<file path="config.mk">
export PLATFORM = asap7
export DESIGN_NAME = alu_issue_stage_flat
export DESIGN_NICKNAME = d
export VERILOG_FILES = /design/src/rtl/alu_issue_if.sv /design/src/rtl/alu_issue_stage.sv /design/src/flat_wrapper.sv
export SDC_FILE = /design/constraint.sdc
export NUM_CORES = 1
export LEC_CHECK = 0
export BUFFER_PORTS_ARGS = -buffer_cell BUFx2_ASAP7_75t_R
export CELL_PAD_IN_SITES_DETAIL_PLACEMENT = 1
export CELL_PAD_IN_SITES_GLOBAL_PLACEMENT = 1
export CORE_MARGIN = 0.75
export CORE_UTILIZATION = 40
export CORNER = TC
export DETAILED_ROUTE_END_ITERATION = 10
export HOLD_SLACK_MARGIN = 3.0
export MAX_ROUTING_LAYER = M5
export PLACE_DENSITY = 0.81
export SLEW_MARGIN = 20
export SYNTH_ARGS = -nofsm -noshare
export SYNTH_HDL_FRONTEND = slang
export SYNTH_SLANG_ARGS = --single-unit
</file>
<file path="constraint.sdc">
# times in ps, capacitances in fF
create_clock -name clk -period 380 [get_ports clk]
set_input_delay 57 -clock clk [delete_from_list [all_inputs] [get_ports clk]]
set_output_delay 57 -clock clk [all_outputs]
set_load 2 [all_outputs]
</file>
<file path="src/rtl/alu_issue_if.sv">
// Decode/execute handshake bundle for the ALU issue stage.
// The slave modport is the stage. The master modport is the surrounding pipeline.
interface alu_issue_if #(
   parameter int DATA_W      = 32,
   parameter int STALL_CNT_W = 16
);
   logic                   flush;
   logic                   id_valid;
   logic                   id_ready;
   logic [3:0]             id_alu_op;
   logic [DATA_W-1:0]      id_rs_val;
   logic [DATA_W-1:0]      id_rt_val;
   logic [15:0]            id_imm;
   logic                   id_imm_sext;
   logic [4:0]             id_shamt;
   logic                   id_a_src;
   logic [1:0]             id_b_src;
   logic [4:0]             id_rd;
   logic                   id_wr_en;
   logic [1:0]             fwd_rs_sel;
   logic [1:0]             fwd_rt_sel;
   logic [DATA_W-1:0]      exmem_fwd;
   logic [DATA_W-1:0]      memwb_fwd;
   logic                   ex_valid;
   logic                   ex_ready;
   logic [3:0]             alu_opcode;
   logic [DATA_W-1:0]      alu_inpA;
   logic [DATA_W-1:0]      alu_inpB;
   logic [4:0]             ex_rd;
   logic                   ex_wr_en;
   logic [STALL_CNT_W-1:0] stall_cnt;

   modport slave (
      input  flush, id_valid, id_alu_op, id_rs_val, id_rt_val, id_imm, id_imm_sext,
             id_shamt, id_a_src, id_b_src, id_rd, id_wr_en, fwd_rs_sel, fwd_rt_sel,
             exmem_fwd, memwb_fwd, ex_ready,
      output id_ready, ex_valid, alu_opcode, alu_inpA, alu_inpB, ex_rd, ex_wr_en, stall_cnt
   );

   modport master (
      output flush, id_valid, id_alu_op, id_rs_val, id_rt_val, id_imm, id_imm_sext,
             id_shamt, id_a_src, id_b_src, id_rd, id_wr_en, fwd_rs_sel, fwd_rt_sel,
             exmem_fwd, memwb_fwd, ex_ready,
      input  id_ready, ex_valid, alu_opcode, alu_inpA, alu_inpB, ex_rd, ex_wr_en, stall_cnt
   );
endinterface

</file>
<file path="src/rtl/alu_issue_stage.sv">
// ID/EX register feeding the ALU. Operand forwarding and immediate/shamt muxing are resolved
// at capture time, so the ALU sees only registered inputs.
module alu_issue_stage #(
   parameter int DATA_W      = 32,
   parameter int STALL_CNT_W = 16
) (
   input logic        clk,
   input logic        rst_n,
   alu_issue_if.slave bus
);
   localparam logic [3:0] OP_BUBBLE = 4'b1111;

   logic                   ex_valid_q;
   logic [3:0]             opcode_q;
   logic [DATA_W-1:0]      inp_a_q, inp_b_q;
   logic [4:0]             rd_q;
   logic                   wr_en_q;
   logic [STALL_CNT_W-1:0] stall_cnt_q;

   logic [DATA_W-1:0] rs_f, rt_f, imm_ext, a_d, b_d;
   logic              id_ready;

   assign id_ready = !ex_valid_q || bus.ex_ready;

   always_comb begin
      rs_f = bus.id_rs_val;
      case (bus.fwd_rs_sel)
         2'b01:   rs_f = bus.exmem_fwd;
         2'b10:   rs_f = bus.memwb_fwd;
         default: rs_f = bus.id_rs_val;
      endcase
      rt_f = bus.id_rt_val;
      case (bus.fwd_rt_sel)
         2'b01:   rt_f = bus.exmem_fwd;
         2'b10:   rt_f = bus.memwb_fwd;
         default: rt_f = bus.id_rt_val;
      endcase
      imm_ext = bus.id_imm_sext ? {{(DATA_W-16){bus.id_imm[15]}}, bus.id_imm}
                                : {{(DATA_W-16){1'b0}}, bus.id_imm};
      a_d = bus.id_a_src ? rt_f : rs_f;
      b_d = rt_f;
      case (bus.id_b_src)
         2'b01:   b_d = imm_ext;
         2'b10:   b_d = {{(DATA_W-5){1'b0}}, bus.id_shamt};
         2'b11:   b_d = rs_f;
         default: b_d = rt_f;
      endcase
   end

   always_ff @(posedge clk or negedge rst_n) begin
      if (!rst_n) begin
         ex_valid_q  <= 1'b0;
         opcode_q    <= OP_BUBBLE;
         inp_a_q     <= '0;
         inp_b_q     <= '0;
         rd_q        <= '0;
         wr_en_q     <= 1'b0;
         stall_cnt_q <= '0;
      end else begin
         // Flush edges still count as stalled when the held entry was blocked.
         if (ex_valid_q && !bus.ex_ready && stall_cnt_q != {STALL_CNT_W{1'b1}})
            stall_cnt_q <= stall_cnt_q + 1'b1;

         if (bus.flush) begin
            ex_valid_q <= 1'b0;
            opcode_q   <= OP_BUBBLE;
            wr_en_q    <= 1'b0;
         end else if (bus.id_valid && id_ready) begin
            ex_valid_q <= 1'b1;
            opcode_q   <= bus.id_alu_op;
            inp_a_q    <= a_d;
            inp_b_q    <= b_d;
            rd_q       <= bus.id_rd;
            wr_en_q    <= bus.id_wr_en;
         end else if (ex_valid_q && bus.ex_ready && !bus.id_valid) begin
            ex_valid_q <= 1'b0;
            opcode_q   <= OP_BUBBLE;
            wr_en_q    <= 1'b0;
         end
      end
   end

   assign bus.id_ready   = id_ready;
   assign bus.ex_valid   = ex_valid_q;
   assign bus.alu_opcode = opcode_q;
   assign bus.alu_inpA   = inp_a_q;
   assign bus.alu_inpB   = inp_b_q;
   assign bus.ex_rd      = rd_q;
   assign bus.ex_wr_en   = wr_en_q;
   assign bus.stall_cnt  = stall_cnt_q;
endmodule

</file>
<file path="src/flat_wrapper.sv">
// flat-port wrapper written by rule: the top's interface ports become plain ports
module alu_issue_stage_flat 
#(
   parameter int DATA_W      = 32,
   parameter int STALL_CNT_W = 16
)
  (clk, rst_n, bus_flush, bus_id_valid, bus_id_alu_op, bus_id_rs_val, bus_id_rt_val, bus_id_imm, bus_id_imm_sext, bus_id_shamt, bus_id_a_src, bus_id_b_src, bus_id_rd, bus_id_wr_en, bus_fwd_rs_sel, bus_fwd_rt_sel, bus_exmem_fwd, bus_memwb_fwd, bus_ex_ready, bus_id_ready, bus_ex_valid, bus_alu_opcode, bus_alu_inpA, bus_alu_inpB, bus_ex_rd, bus_ex_wr_en, bus_stall_cnt);
  alu_issue_if #(.DATA_W(DATA_W), .STALL_CNT_W(STALL_CNT_W)) bus_i ();
  input logic clk;
  input logic rst_n;
  input wire logic [$bits(bus_i.flush)-1:0] bus_flush;
  input wire logic [$bits(bus_i.id_valid)-1:0] bus_id_valid;
  input wire logic [$bits(bus_i.id_alu_op)-1:0] bus_id_alu_op;
  input wire logic [$bits(bus_i.id_rs_val)-1:0] bus_id_rs_val;
  input wire logic [$bits(bus_i.id_rt_val)-1:0] bus_id_rt_val;
  input wire logic [$bits(bus_i.id_imm)-1:0] bus_id_imm;
  input wire logic [$bits(bus_i.id_imm_sext)-1:0] bus_id_imm_sext;
  input wire logic [$bits(bus_i.id_shamt)-1:0] bus_id_shamt;
  input wire logic [$bits(bus_i.id_a_src)-1:0] bus_id_a_src;
  input wire logic [$bits(bus_i.id_b_src)-1:0] bus_id_b_src;
  input wire logic [$bits(bus_i.id_rd)-1:0] bus_id_rd;
  input wire logic [$bits(bus_i.id_wr_en)-1:0] bus_id_wr_en;
  input wire logic [$bits(bus_i.fwd_rs_sel)-1:0] bus_fwd_rs_sel;
  input wire logic [$bits(bus_i.fwd_rt_sel)-1:0] bus_fwd_rt_sel;
  input wire logic [$bits(bus_i.exmem_fwd)-1:0] bus_exmem_fwd;
  input wire logic [$bits(bus_i.memwb_fwd)-1:0] bus_memwb_fwd;
  input wire logic [$bits(bus_i.ex_ready)-1:0] bus_ex_ready;
  output wire logic [$bits(bus_i.id_ready)-1:0] bus_id_ready;
  output wire logic [$bits(bus_i.ex_valid)-1:0] bus_ex_valid;
  output wire logic [$bits(bus_i.alu_opcode)-1:0] bus_alu_opcode;
  output wire logic [$bits(bus_i.alu_inpA)-1:0] bus_alu_inpA;
  output wire logic [$bits(bus_i.alu_inpB)-1:0] bus_alu_inpB;
  output wire logic [$bits(bus_i.ex_rd)-1:0] bus_ex_rd;
  output wire logic [$bits(bus_i.ex_wr_en)-1:0] bus_ex_wr_en;
  output wire logic [$bits(bus_i.stall_cnt)-1:0] bus_stall_cnt;
  assign bus_i.flush = bus_flush;
  assign bus_i.id_valid = bus_id_valid;
  assign bus_i.id_alu_op = bus_id_alu_op;
  assign bus_i.id_rs_val = bus_id_rs_val;
  assign bus_i.id_rt_val = bus_id_rt_val;
  assign bus_i.id_imm = bus_id_imm;
  assign bus_i.id_imm_sext = bus_id_imm_sext;
  assign bus_i.id_shamt = bus_id_shamt;
  assign bus_i.id_a_src = bus_id_a_src;
  assign bus_i.id_b_src = bus_id_b_src;
  assign bus_i.id_rd = bus_id_rd;
  assign bus_i.id_wr_en = bus_id_wr_en;
  assign bus_i.fwd_rs_sel = bus_fwd_rs_sel;
  assign bus_i.fwd_rt_sel = bus_fwd_rt_sel;
  assign bus_i.exmem_fwd = bus_exmem_fwd;
  assign bus_i.memwb_fwd = bus_memwb_fwd;
  assign bus_i.ex_ready = bus_ex_ready;
  assign bus_id_ready = bus_i.id_ready;
  assign bus_ex_valid = bus_i.ex_valid;
  assign bus_alu_opcode = bus_i.alu_opcode;
  assign bus_alu_inpA = bus_i.alu_inpA;
  assign bus_alu_inpB = bus_i.alu_inpB;
  assign bus_ex_rd = bus_i.ex_rd;
  assign bus_ex_wr_en = bus_i.ex_wr_en;
  assign bus_stall_cnt = bus_i.stall_cnt;
  alu_issue_stage #(.DATA_W(DATA_W), .STALL_CNT_W(STALL_CNT_W)) u_core (.clk(clk), .rst_n(rst_n), .bus(bus_i));
endmodule
</file>
==> metrics.cfg, run 1 <==
[run_status]
outcome = finished, final reports clean

[die]
core-area_um2 = 247
ios = 264
rows = 58
fp.dieW_um = 17.3
dieArea_um2 = 300
die_h_um = 17.3
initial_core_util = 0.405

[clock_tree]
clockBufferDepth = 2
root_buffer = BUFx4
holdBufCountCts = 4
clk_latency_ps = 70
path_clk_slew_ps = 31
cts_tree = built
htreeDepth = 3
cts_sinks = 91
cts_setup_buffers = 0
cts_buffers = 9
post_cts_resize_count = 0

[final_layout]
multi_input_area_um2 = 52.4
area.growth.synth_to_final_pct = 27.4
drive_gt1_frac = 0.411
stdcell_area_um2 = 127
seqCellArea_um2 = 34.5
final_common_cell = BUFx2
fin_cells = 1294
num-nets-final = 1345
diodes = 0
fillers = 1934
layout_common_cells = BUFx2, INVx1, OA211x2, DFFASRHQNx1, TIEHIx1

[sta]
relSlewSlack = 0.365
final.min_clock_period_ps = 317
drv_slew = 0
fmax_mhz = 3150
hold_viol = 0
hold_ws_ps = 11.0
fin_ws_ps = 62.9
worst_pin_slew_ps = 203
timing.final.crit_share = 0.835
finalSetupViolations = 0
tns_ps = 0
rsz0062_at_grt = false
finClkSkew_ps = 6.87

[route]
ant_nets = 0
drt_wl_total_um = 2990
drt_iter0_markers = 156
vias_per_cell = 7.12
drc = 0
vias = 9213
avgRoutedWirePerCell_um = 2.31
firstDrtPassIters = 4

[critical_path]
path_depth = 6
worstSetupPathType = flip-flop to flip-flop
crit_family = compound AO/OA/AOI/OAI gates
cp_max_fo = 43
crit_chain = NOR2x1 -> INVx1 -> AND3x1 -> BUFx6f -> OA211x2 -> AOI21x1
ff2ff_path_depth = 6
slowest_stage = DFFASRHQNx1
crit_path_start_kind = flip-flop
regToRegSetupSlack_ps = 63
required_ps = 428
timing.rr.end = u_core.bus.alu_inpA[28]$_DFFE_PN0P_
cp-end-kind = flip-flop
worstPathArrival_ps = 365
timing.rr.start = u_core.bus.ex_valid$_DFFE_PN0P_
path_buf_inv = 2
slowest_delay_ps = 79

[placement]
pre_cts_slack_ps = 60.5
placed_area_um2 = 124
dp_hpwl_um = 2210
dp_cells = 1272
port_buffers = 263
gp_congestion = 0.599

[power]
p_leak_nw = 87.6
p_per_area_mw_per_mm2 = 7470
vdd_drop_max_uv = 3510

[hold_path]
hold_path_depth = 2
hold_path.class = input port to flip-flop
hold_path_end = u_core.bus.ex_valid$_DFFE_PN0P_
worstHoldStart = bus_id_valid

[synth]
yosysTopAreaCellShare = 0.345
synth_area_um2 = 100
synth.largest_area_cell = DFFASRHQNx1
ys_warn_count = 1
syn_inst = 837
syn_avg_cell_area_um2 = 0.119
ys_types = 30
ys_seq_elements = 91
yosys-top-cells-area = DFFASRHQNx1, OA211x2, INVx1
synth_seq_area_share = 0.345

[global_route]
grt_pass1_vias = 9033
grt_first_pass_wirelength_um = 4560
grt_max_degree = 75
grt-ovfl-total = 0
grtUsageTotal = 0.155

[run]
max_cap_viol_count = 0

-- layer usage --
layer  part of all wire  GRT usage  wire (um)
M6                    0          -          0
M2                 0.36      0.258       1080
M4                0.099     0.0353        297
M5                0.044     0.0356        133
M3                 0.49      0.252       1480
M7                    0          -          0
-- registers in the layout, indices dropped and copies added, names as in the netlist --
name	count
u_core.bus.alu_inpB	32
u_core.bus.ex_valid	1
u_core.bus.alu_inpA	32
u_core.bus.stall_cnt	16
u_core.bus.ex_wr_en	1
u_core.bus.alu_opcode	4
u_core.bus.ex_rd	5
-- per-stage QoR --
| step | util | power (W) |
|---|---|---|
| after floorplan | - | 0.000637 |
| after global placement | 0.504 | 0.000772 |
| after detailed placement | 0.504 | 0.000778 |
| after CTS | 0.515 | 0.000956 |
| after global routing | 0.516 | 0.000989 |
| final | 0.516 | 0.000951 |
-- cells by family after synthesis --
logic type / synth area share
other cells: 0.000437
simple gates: 0.191
xor+xnor: 0.0178
compound gates: 0.315
buf+inv: 0.130
flops: 0.345
-- synth_stat cells, drive strengths merged --
library cell,count
AND2,11
AND3,4
AND4,1
AO21,17
AO22,5
AO221,27
AO32,1
AOI21,47
AOI22,15
BUF,56
DFFASRHQN,91
INV,197
NAND2,84
NOR2,38
OA21,28
OA211,112
OA222,5
OAI21,7
OR2,8
OR3,65
OR4,3
OR5,3
TIEHI,1
XNOR2,10
XOR2,1
-- where the power goes --
group,leakage (nW),switching [W],internal [W]
clock network,2.28,0.000124,0.0000587
logic,68.4,0.000199,0.000187
registers,16.9,0.0000524,0.000330
-- area by class of cell --
type / count / share of cell area
timing repair buffer: 291 / 0.172
clock inverter: 7 / 0.0127
clock buffer: 9 / 0.00721
sequential: 91 / 0.271
inverter: 197 / 0.0676
multi-input combinational: 492 / 0.411
tap: 116 / 0.0265
tie: 91 / 0.0312
-- how the worst max path moves through the flow --
stage / start / to / slack (ps)
global route: u_core.bus.ex_valid$_DFFE_PN0P_ / u_core.bus.alu_inpB[31]$_DFFE_PN0P_ / 71
finish: u_core.bus.ex_valid$_DFFE_PN0P_ / u_core.bus.alu_inpA[28]$_DFFE_PN0P_ / 63
floorplan: u_core.bus.ex_valid$_DFFE_PN0P_ / u_core.bus.stall_cnt[15]$_DFFE_PN0P_ / 104
global placement: bus_fwd_rs_sel[0] / u_core.bus.alu_inpB[16]$_DFFE_PN0P_ / 62
detailed placement: bus_fwd_rs_sel[0] / u_core.bus.alu_inpB[16]$_DFFE_PN0P_ / 61
CTS: u_core.bus.ex_valid$_DFFE_PN0P_ / u_core.bus.alu_inpB[31]$_DFFE_PN0P_ / 86
(Power assumes the default switching activity.)
==> run 2: changes to the inputs <==
- clock period: 380 -> 320 ps (I/O delays scaled with it)
==> run 2 against run 1 <==
Final area rose by 0.51%. Via count fell by 0.34%. Clock skew fell by 1.6 ps. Register-to-register slack got worse by 49 ps. Total power rose by 19%. Clock power rose by 17%. Cell count rose by 0.23%.
==> metrics.cfg, run 2 (synthesis results as in run 1) <==
[hold_path]
hold_path.class = input port to flip-flop
hold_path_end = u_core.bus.stall_cnt[1]$_DFFE_PN0P_
hold_path_depth = 3  ; +1
worstHoldStart = bus_ex_ready

[route]
ant_nets = 0  ; unchanged
wl_m4_um = 321  ; +8.1%
avgRoutedWirePerCell_um = 2.35  ; +1.6%
drt-m2-wl_um = 1110  ; +2.1%
wl_m3_um = 1480  ; about the same
vias = 9182  ; -0.34%
drt_iter0_markers = 236  ; +51%
firstDrtPassIters = 4  ; unchanged
drc = 0  ; unchanged
vias_per_cell = 7.08  ; -0.57%
drt_wl_total_um = 3050  ; +1.8%

[critical_path]
crit_path_start_kind = flip-flop
ff2ff_path_depth = 5  ; -1
timing.rr.start = u_core.bus.ex_valid$_DFFE_PN0P_
required_ps = 368  ; -60 ps
cp-end-kind = flip-flop
cp_max_fo = 16  ; -63%
worstSetupPathType = flip-flop to flip-flop
regToRegSetupSlack_ps = 14  ; -49 ps
worstPathArrival_ps = 354  ; -11 ps
timing.rr.end = u_core.bus.alu_inpB[31]$_DFFE_PN0P_

[sta]
rsz0062_at_grt = false
fmax_mhz = 3270  ; +3.8%
timing.final.crit_share = 0.955  ; +0.121
fin_ws_ps = 14.3  ; -48.5 ps
finalSetupViolations = 0  ; unchanged
tns_ps = 0  ; unchanged
final.min_clock_period_ps = 306  ; -11.5 ps
relSlewSlack = 0.567  ; +0.203
hold_viol = 0  ; unchanged
drv_slew = 0  ; unchanged
finClkSkew_ps = 5.32  ; -1.56 ps
worst_pin_slew_ps = 138  ; -64.8 ps

[clock_tree]
clk_latency_ps = 69  ; about the same
cts_sinks = 91  ; unchanged
cts_buffers = 9  ; unchanged
root_buffer = BUFx4
htreeDepth = 3  ; unchanged
clockBufferDepth = 2  ; unchanged
cts_tree = built
path_clk_slew_ps = 32  ; about the same

[final_layout]
num-nets-final = 1348  ; +0.22%
utilization = 0.519  ; +0.00266
layout_common_cells = BUFx2, INVx1, OA211x2, DFFASRHQNx1, TIEHIx1
area.growth.synth_to_final_pct = 28.0
fillers = 1878  ; -2.9%
final_common_cell = BUFx2
diodes = 0  ; unchanged
drive_gt1_frac = 0.412  ; +0.00150

[global_route]
grt-ovfl-total = 0  ; unchanged
grtUsageTotal = 0.159  ; +0.00351
grt_pass1_vias = 9014  ; -0.21%
grt_max_degree = 75  ; unchanged
grt_first_pass_wirelength_um = 4630  ; +1.4%

[run]
max_cap_viol_count = 0  ; unchanged

[die]
core-area_um2 = 247  ; unchanged
fp.dieW_um = 17.3  ; unchanged
dieArea_um2 = 300  ; unchanged
ios = 264  ; unchanged
initial_core_util = 0.405  ; unchanged
rows = 58  ; unchanged
die_h_um = 17.3  ; unchanged

[power]
p_leak_nw = 88.9  ; +1.5%
vdd_drop_max_uv = 4560  ; +30%
p_per_area_mw_per_mm2 = 8880  ; +19%

[placement]
gp_congestion = 0.591  ; -1.3%
pre_cts_slack_ps = 22.4  ; -38.1 ps
dp_hpwl_um = 2210  ; +0.18%
port_buffers = 263  ; unchanged

[run_status]
outcome = finished, final reports clean

==> run 2: changes by cell type in the layout (fill, tap and decap cells not counted), moves of 2 or more <==
cell and delta:
BUFx2 +2, BUFx3 -4, BUFx6f +4, CKINVDCx6p67 +2
CKINVDCx8 -3, INVx6 -2
==> run 2: worst max-delay path: stages, from the launching register on <==
cell,delay [ps]
DFFASRHQNx1,80
NOR2x1,30
OR3x1,36
NOR2x1,57
OA211x2,67
AOI21x1,13
==> run 2: how the worst max path moves through the flow <==
stage / start / endpoint / slack, ps / depth (start not counted)
after detailed placement: u_core.bus.ex_valid$_DFFE_PN0P_ / u_core.bus.alu_inpB[31]$_DFFE_PN0P_ / 22 / 5
final: u_core.bus.ex_valid$_DFFE_PN0P_ / u_core.bus.alu_inpB[31]$_DFFE_PN0P_ / 14 / 5
after global routing: u_core.bus.ex_valid$_DFFE_PN0P_ / u_core.bus.alu_inpB[31]$_DFFE_PN0P_ / 7 / 5
after global placement: u_core.bus.ex_valid$_DFFE_PN0P_ / u_core.bus.alu_inpB[31]$_DFFE_PN0P_ / 26 / 5
after CTS: u_core.bus.ex_valid$_DFFE_PN0P_ / u_core.bus.alu_inpB[31]$_DFFE_PN0P_ / 21 / 5
after floorplan: u_core.bus.ex_valid$_DFFE_PN0P_ / u_core.bus.stall_cnt[15]$_DFFE_PN0P_ / 44 / 5
==> run 2: repair_timing <==
item	CTS	global route
hold endpoints to repair	34	4
setup buffers	0	0
hold buffers	7	1
gates resized for setup	0	0
==> run 2: cell type report <==
type	count	area, um^2	area share
Multi-Input combinational cell	492	52.4	0.409
Sequential cell	91	34.5	0.269
Timing Repair Buffer	294	22.8	0.178
Inverter	197	8.62	0.0673
Tie cell	91	3.98	0.0311
Tap cell	116	3.38	0.0264
Clock inverter	7	1.46	0.0114
Clock buffer	9	0.919	0.00717
==> run 2: power by group <==
| group | total, W | internal, W | leakage (nW) | switching [W] |
|---|---|---|---|---|
| Clock | 0.000215 | 0.0000680 | 2.13 | 0.000147 |
| Combinational | 0.000470 | 0.000228 | 69.8 | 0.000242 |
| Sequential | 0.000452 | 0.000392 | 16.9 | 0.0000593 |
==> run 2: per-stage QoR <==
stage / power, W / instances / hold WS [ps] / area (um^2)
detailed placement: 0.000933 / 1273 / 57.4 / 125
global route: 0.00118 / 1297 / 3.87 / 128
floorplan: 0.000756 / 927 / 21.3 / 104
finish: 0.00114 / 1297 / 7.16 / 128
CTS: 0.00114 / 1296 / 3.13 / 128
global placement: 0.000926 / 1273 / 57.1 / 125
==> run 2: layer usage <==
metal  vias to the layer above  track usage  share of wire
M2                        5029        0.269           0.36
M1                        3400            -              -
M3                         598        0.249           0.48
M7                           -            -              0
M6                           0            -              0
M5                           0       0.0359          0.046
M4                         155       0.0427           0.11
==> run 3: changes to the inputs <==
- ABC_AREA: default -> 1
- PLACE_DENSITY: 0.81 -> 0.8
==> run 3 against run 2 <==
Worst setup slack improved by 9.2 ps. Worst hold slack improved by 2.9 ps. Critical endpoint is now u_core.bus.stall_cnt[1]$_DFFE_PN0P_. Clock power about the same. Sequential share of layout area decreased by 0.19 points. First-iteration DRC count decreased by 27%. Wire length decreased by 5.7%. Combinational power increased by 6.4%.
==> metrics.cfg, run 3 <==
[run_status]
outcome = finished, final reports clean

[route]
ant_nets = 0  ; unchanged
avgRoutedWirePerCell_um = 2.30  ; -2.1%
drt-m2-wl_um = 1070  ; -3.6%
wl_m3_um = 1390  ; -5.9%
wl_m4_um = 266  ; -17%
vias_per_cell = 6.84  ; -3.4%
drc = 0  ; unchanged
vias = 8541  ; -7.0%
drt_iter0_markers = 172  ; -27%
firstDrtPassIters = 3  ; -1
drt_wl_total_um = 2870  ; -5.7%

[critical_path]
slowest_delay_ps = 72  ; -8 ps
crit_chain = INVx2 -> NAND2x2 -> AOI21x1 -> NOR2x2 -> BUFx3 -> OAI21x1
cp-end-kind = flip-flop
crit_path_start_kind = flip-flop
cp_max_fo = 12  ; -4
worstPathArrival_ps = 345  ; -9 ps
ff2ff_path_depth = 6  ; +1
slowest_stage = DFFASRHQNx1
required_ps = 368  ; about the same
worstSetupPathType = flip-flop to flip-flop

[clock_tree]
post_cts_resize_count = 0  ; unchanged
path_clk_slew_ps = 30  ; -2 ps
htreeDepth = 3  ; unchanged
cts_buffers = 9  ; unchanged
clockBufferDepth = 2  ; unchanged
cts_sinks = 91  ; unchanged
cts_tree = built
clk_latency_ps = 66  ; -3 ps
root_buffer = BUFx4
holdBufCountCts = 6  ; -1
cts_setup_buffers = 0  ; unchanged

[die]
initial_core_util = 0.406  ; +0.000619
dieArea_um2 = 301  ; +0.46%
core-area_um2 = 248  ; +0.34%
ios = 264  ; unchanged
die_h_um = 17.4  ; +0.23%
fp.dieW_um = 17.4  ; +0.23%
rows = 58  ; unchanged

[sta]
timing.final.crit_share = 0.926  ; -0.0288
fin_ws_ps = 23.6  ; +9.23 ps
final.min_clock_period_ps = 296  ; -9.23 ps
hold_viol = 0  ; unchanged
relSlewSlack = 0.528  ; -0.0393
finalSetupViolations = 0  ; unchanged
finClkSkew_ps = 5.06  ; -0.254 ps
tns_ps = 0  ; unchanged
worst_pin_slew_ps = 151  ; +12.6 ps
fmax_mhz = 3370  ; +3.1%
rsz0062_at_grt = false
drv_slew = 0  ; unchanged
hold_ws_ps = 10.1  ; +2.92 ps

[synth]
synth_seq_area_share = 0.343  ; -0.00170
ys_types = 35  ; +17%
synth.largest_area_cell = DFFASRHQNx1
ys.flop_type = DFFASRHQNx1
ys_seq_elements = 91  ; unchanged
syn_inst = 774  ; -7.5%
ys_warn_count = 1  ; unchanged
synthArstFlopShare = 1.00  ; unchanged
syn_avg_cell_area_um2 = 0.130  ; +8.7%
synth_area_um2 = 101  ; +0.50%
yosysMostFrequentCell = INVx1
yosysTopAreaCellShare = 0.343  ; -0.00170
yosys-top-cells-count = INVx1, AOI22x1, DFFASRHQNx1
yosys-top-cells-area = DFFASRHQNx1, AOI22x1, OAI21x1

[power]
p_leak_nw = 89.1  ; +0.22%
p_sw_w = 0.000468  ; +4.4%
vdd_drop_max_uv = 2600  ; -43%
p_per_area_mw_per_mm2 = 8840  ; -0.39%
p_comb_frac = 0.439  ; +0.025
clkPwrFrac = 0.189  ; about the same
power_frac_seq = 0.373  ; -0.024
power.internal_w = 0.000672  ; -2.3%
sw_frac_of_total = 0.410  ; +0.0161

[global_route]
grt_first_pass_wirelength_um = 4460  ; -3.7%
grt-ovfl-total = 0  ; unchanged
grt_pass1_vias = 8489  ; -5.8%
grtUsageTotal = 0.152  ; -0.00665
grt_max_degree = 36  ; -52%

[placement]
port_buffers = 263  ; unchanged
gp_congestion = 0.584  ; -1.3%
pre_cts_slack_ps = 27.9  ; +5.51 ps
dp_hpwl_um = 2280  ; +2.8%
placed_area_um2 = 127  ; +1.2%

[final_layout]
num-nets-final = 1300  ; -3.6%
stdcell_area_um2 = 129  ; +0.73%
layout_common_cells = BUFx2, INVx1, AOI22x1, DFFASRHQNx1, TIEHIx1
area.growth.synth_to_final_pct = 28.3
final_common_cell = BUFx2
drive_gt1_frac = 0.320  ; -0.0920
diodes = 0  ; unchanged

[hold_path]
hold_path_depth = 3  ; unchanged
hold_path.class = input port to flip-flop

[run]
max_cap_viol_count = 0  ; unchanged

[run 3: cell count changes after synthesis, sizes merged, moves of 7 or more]
| cell | change |
|---|---|
| AOI21 | +24 |
| AO221 | -27 |
| OA21 | -26 |
| AO21 | +7 |
| OAI21 | +83 |
| INV | -24 |
| OR3 | -61 |
| AOI22 | +98 |
| NAND2 | -19 |
| OA211 | -112 |
| XNOR2 | -9 |
[run 3: path summary, 6_finish.rpt]
path                                                       end                               start  slack (ps)
hold reg to reg             u_core.bus.alu_inpB[9]$_DFFE_PN0P_  u_core.bus.alu_inpB[9]$_DFFE_PN0P_          57
setup / recovery           u_core.bus.stall_cnt[1]$_DFFE_PN0P_     u_core.bus.ex_valid$_DFFE_PN0P_          24
max in group asynchronous  u_core.bus.stall_cnt[7]$_DFFE_PN0P_                               rst_n         196
setup reg to reg           u_core.bus.stall_cnt[1]$_DFFE_PN0P_     u_core.bus.ex_valid$_DFFE_PN0P_          24
min in group asynchronous  u_core.bus.alu_inpB[28]$_DFFE_PN0P_                               rst_n          17
hold / removal                 u_core.bus.ex_rd[2]$_DFFE_PN0P_                        bus_id_rd[2]          10
[run 3: area by class of cell]
| class | count | area [um^2] |
|---|---|---|
| clock inverters | 4 | 0.379 |
| fillers | 1872 | 119 |
| well taps | 116 | 3.38 |
| multi-input cells | 456 | 54.0 |
| flip-flops and latches | 91 | 34.5 |
| inverters | 173 | 7.65 |
| tie cells | 91 | 3.98 |
| clock buffers | 12 | 1.47 |
| repair buffers | 306 | 23.7 |
[run 3: kinds of logic after synthesis]
kind of cell,after synthesis,synth area share
and+or+nand+nor,130,0.125
xor gates and xnor gates,8,0.0128
AOI/OAI and AO/OA,318,0.399
buffers and inverters,226,0.119
other,1,0.000435
DFF,91,0.343
[run 3: per-layer routing]
layer,vias up,GRT usage,share of wire
M7,-,-,0
M6,0,-,0
M5,0,0.0398,0.052
M4,168,0.0341,0.093
M3,547,0.237,0.48
M2,4641,0.261,0.37
M1,3185,-,-
[run 3: worst max-delay path, delay by kind of cell, from the launching register on]
kind | cells | cell delay [ps]
AND/OR/NAND/NOR | 2 | 80
flip-flops | 1 | 72
buffers and inverters | 2 | 61
AO/OA/AOI/OAI | 2 | 60
[run 3: per-stage QoR]
| step | cells | util | power (W) |
|---|---|---|---|
| global route | 1249 | 0.521 | 0.00119 |
| global placement | 1226 | 0.511 | 0.000930 |
| floorplan | 864 | - | 0.000763 |
| CTS | 1248 | 0.520 | 0.00115 |
| finish | 1249 | 0.521 | 0.00114 |
| detailed placement | 1226 | 0.511 | 0.000935 |
[run 3: power groups by stage]
stage               clock network (W)  registers (W)  logic, W
CTS                          0.000218       0.000425  0.000504
floorplan                           0       0.000425  0.000337
global route                 0.000230       0.000430  0.000528
global placement                    0       0.000433  0.000497
detailed placement                  0       0.000434  0.000501
finish                       0.000215       0.000425  0.000500
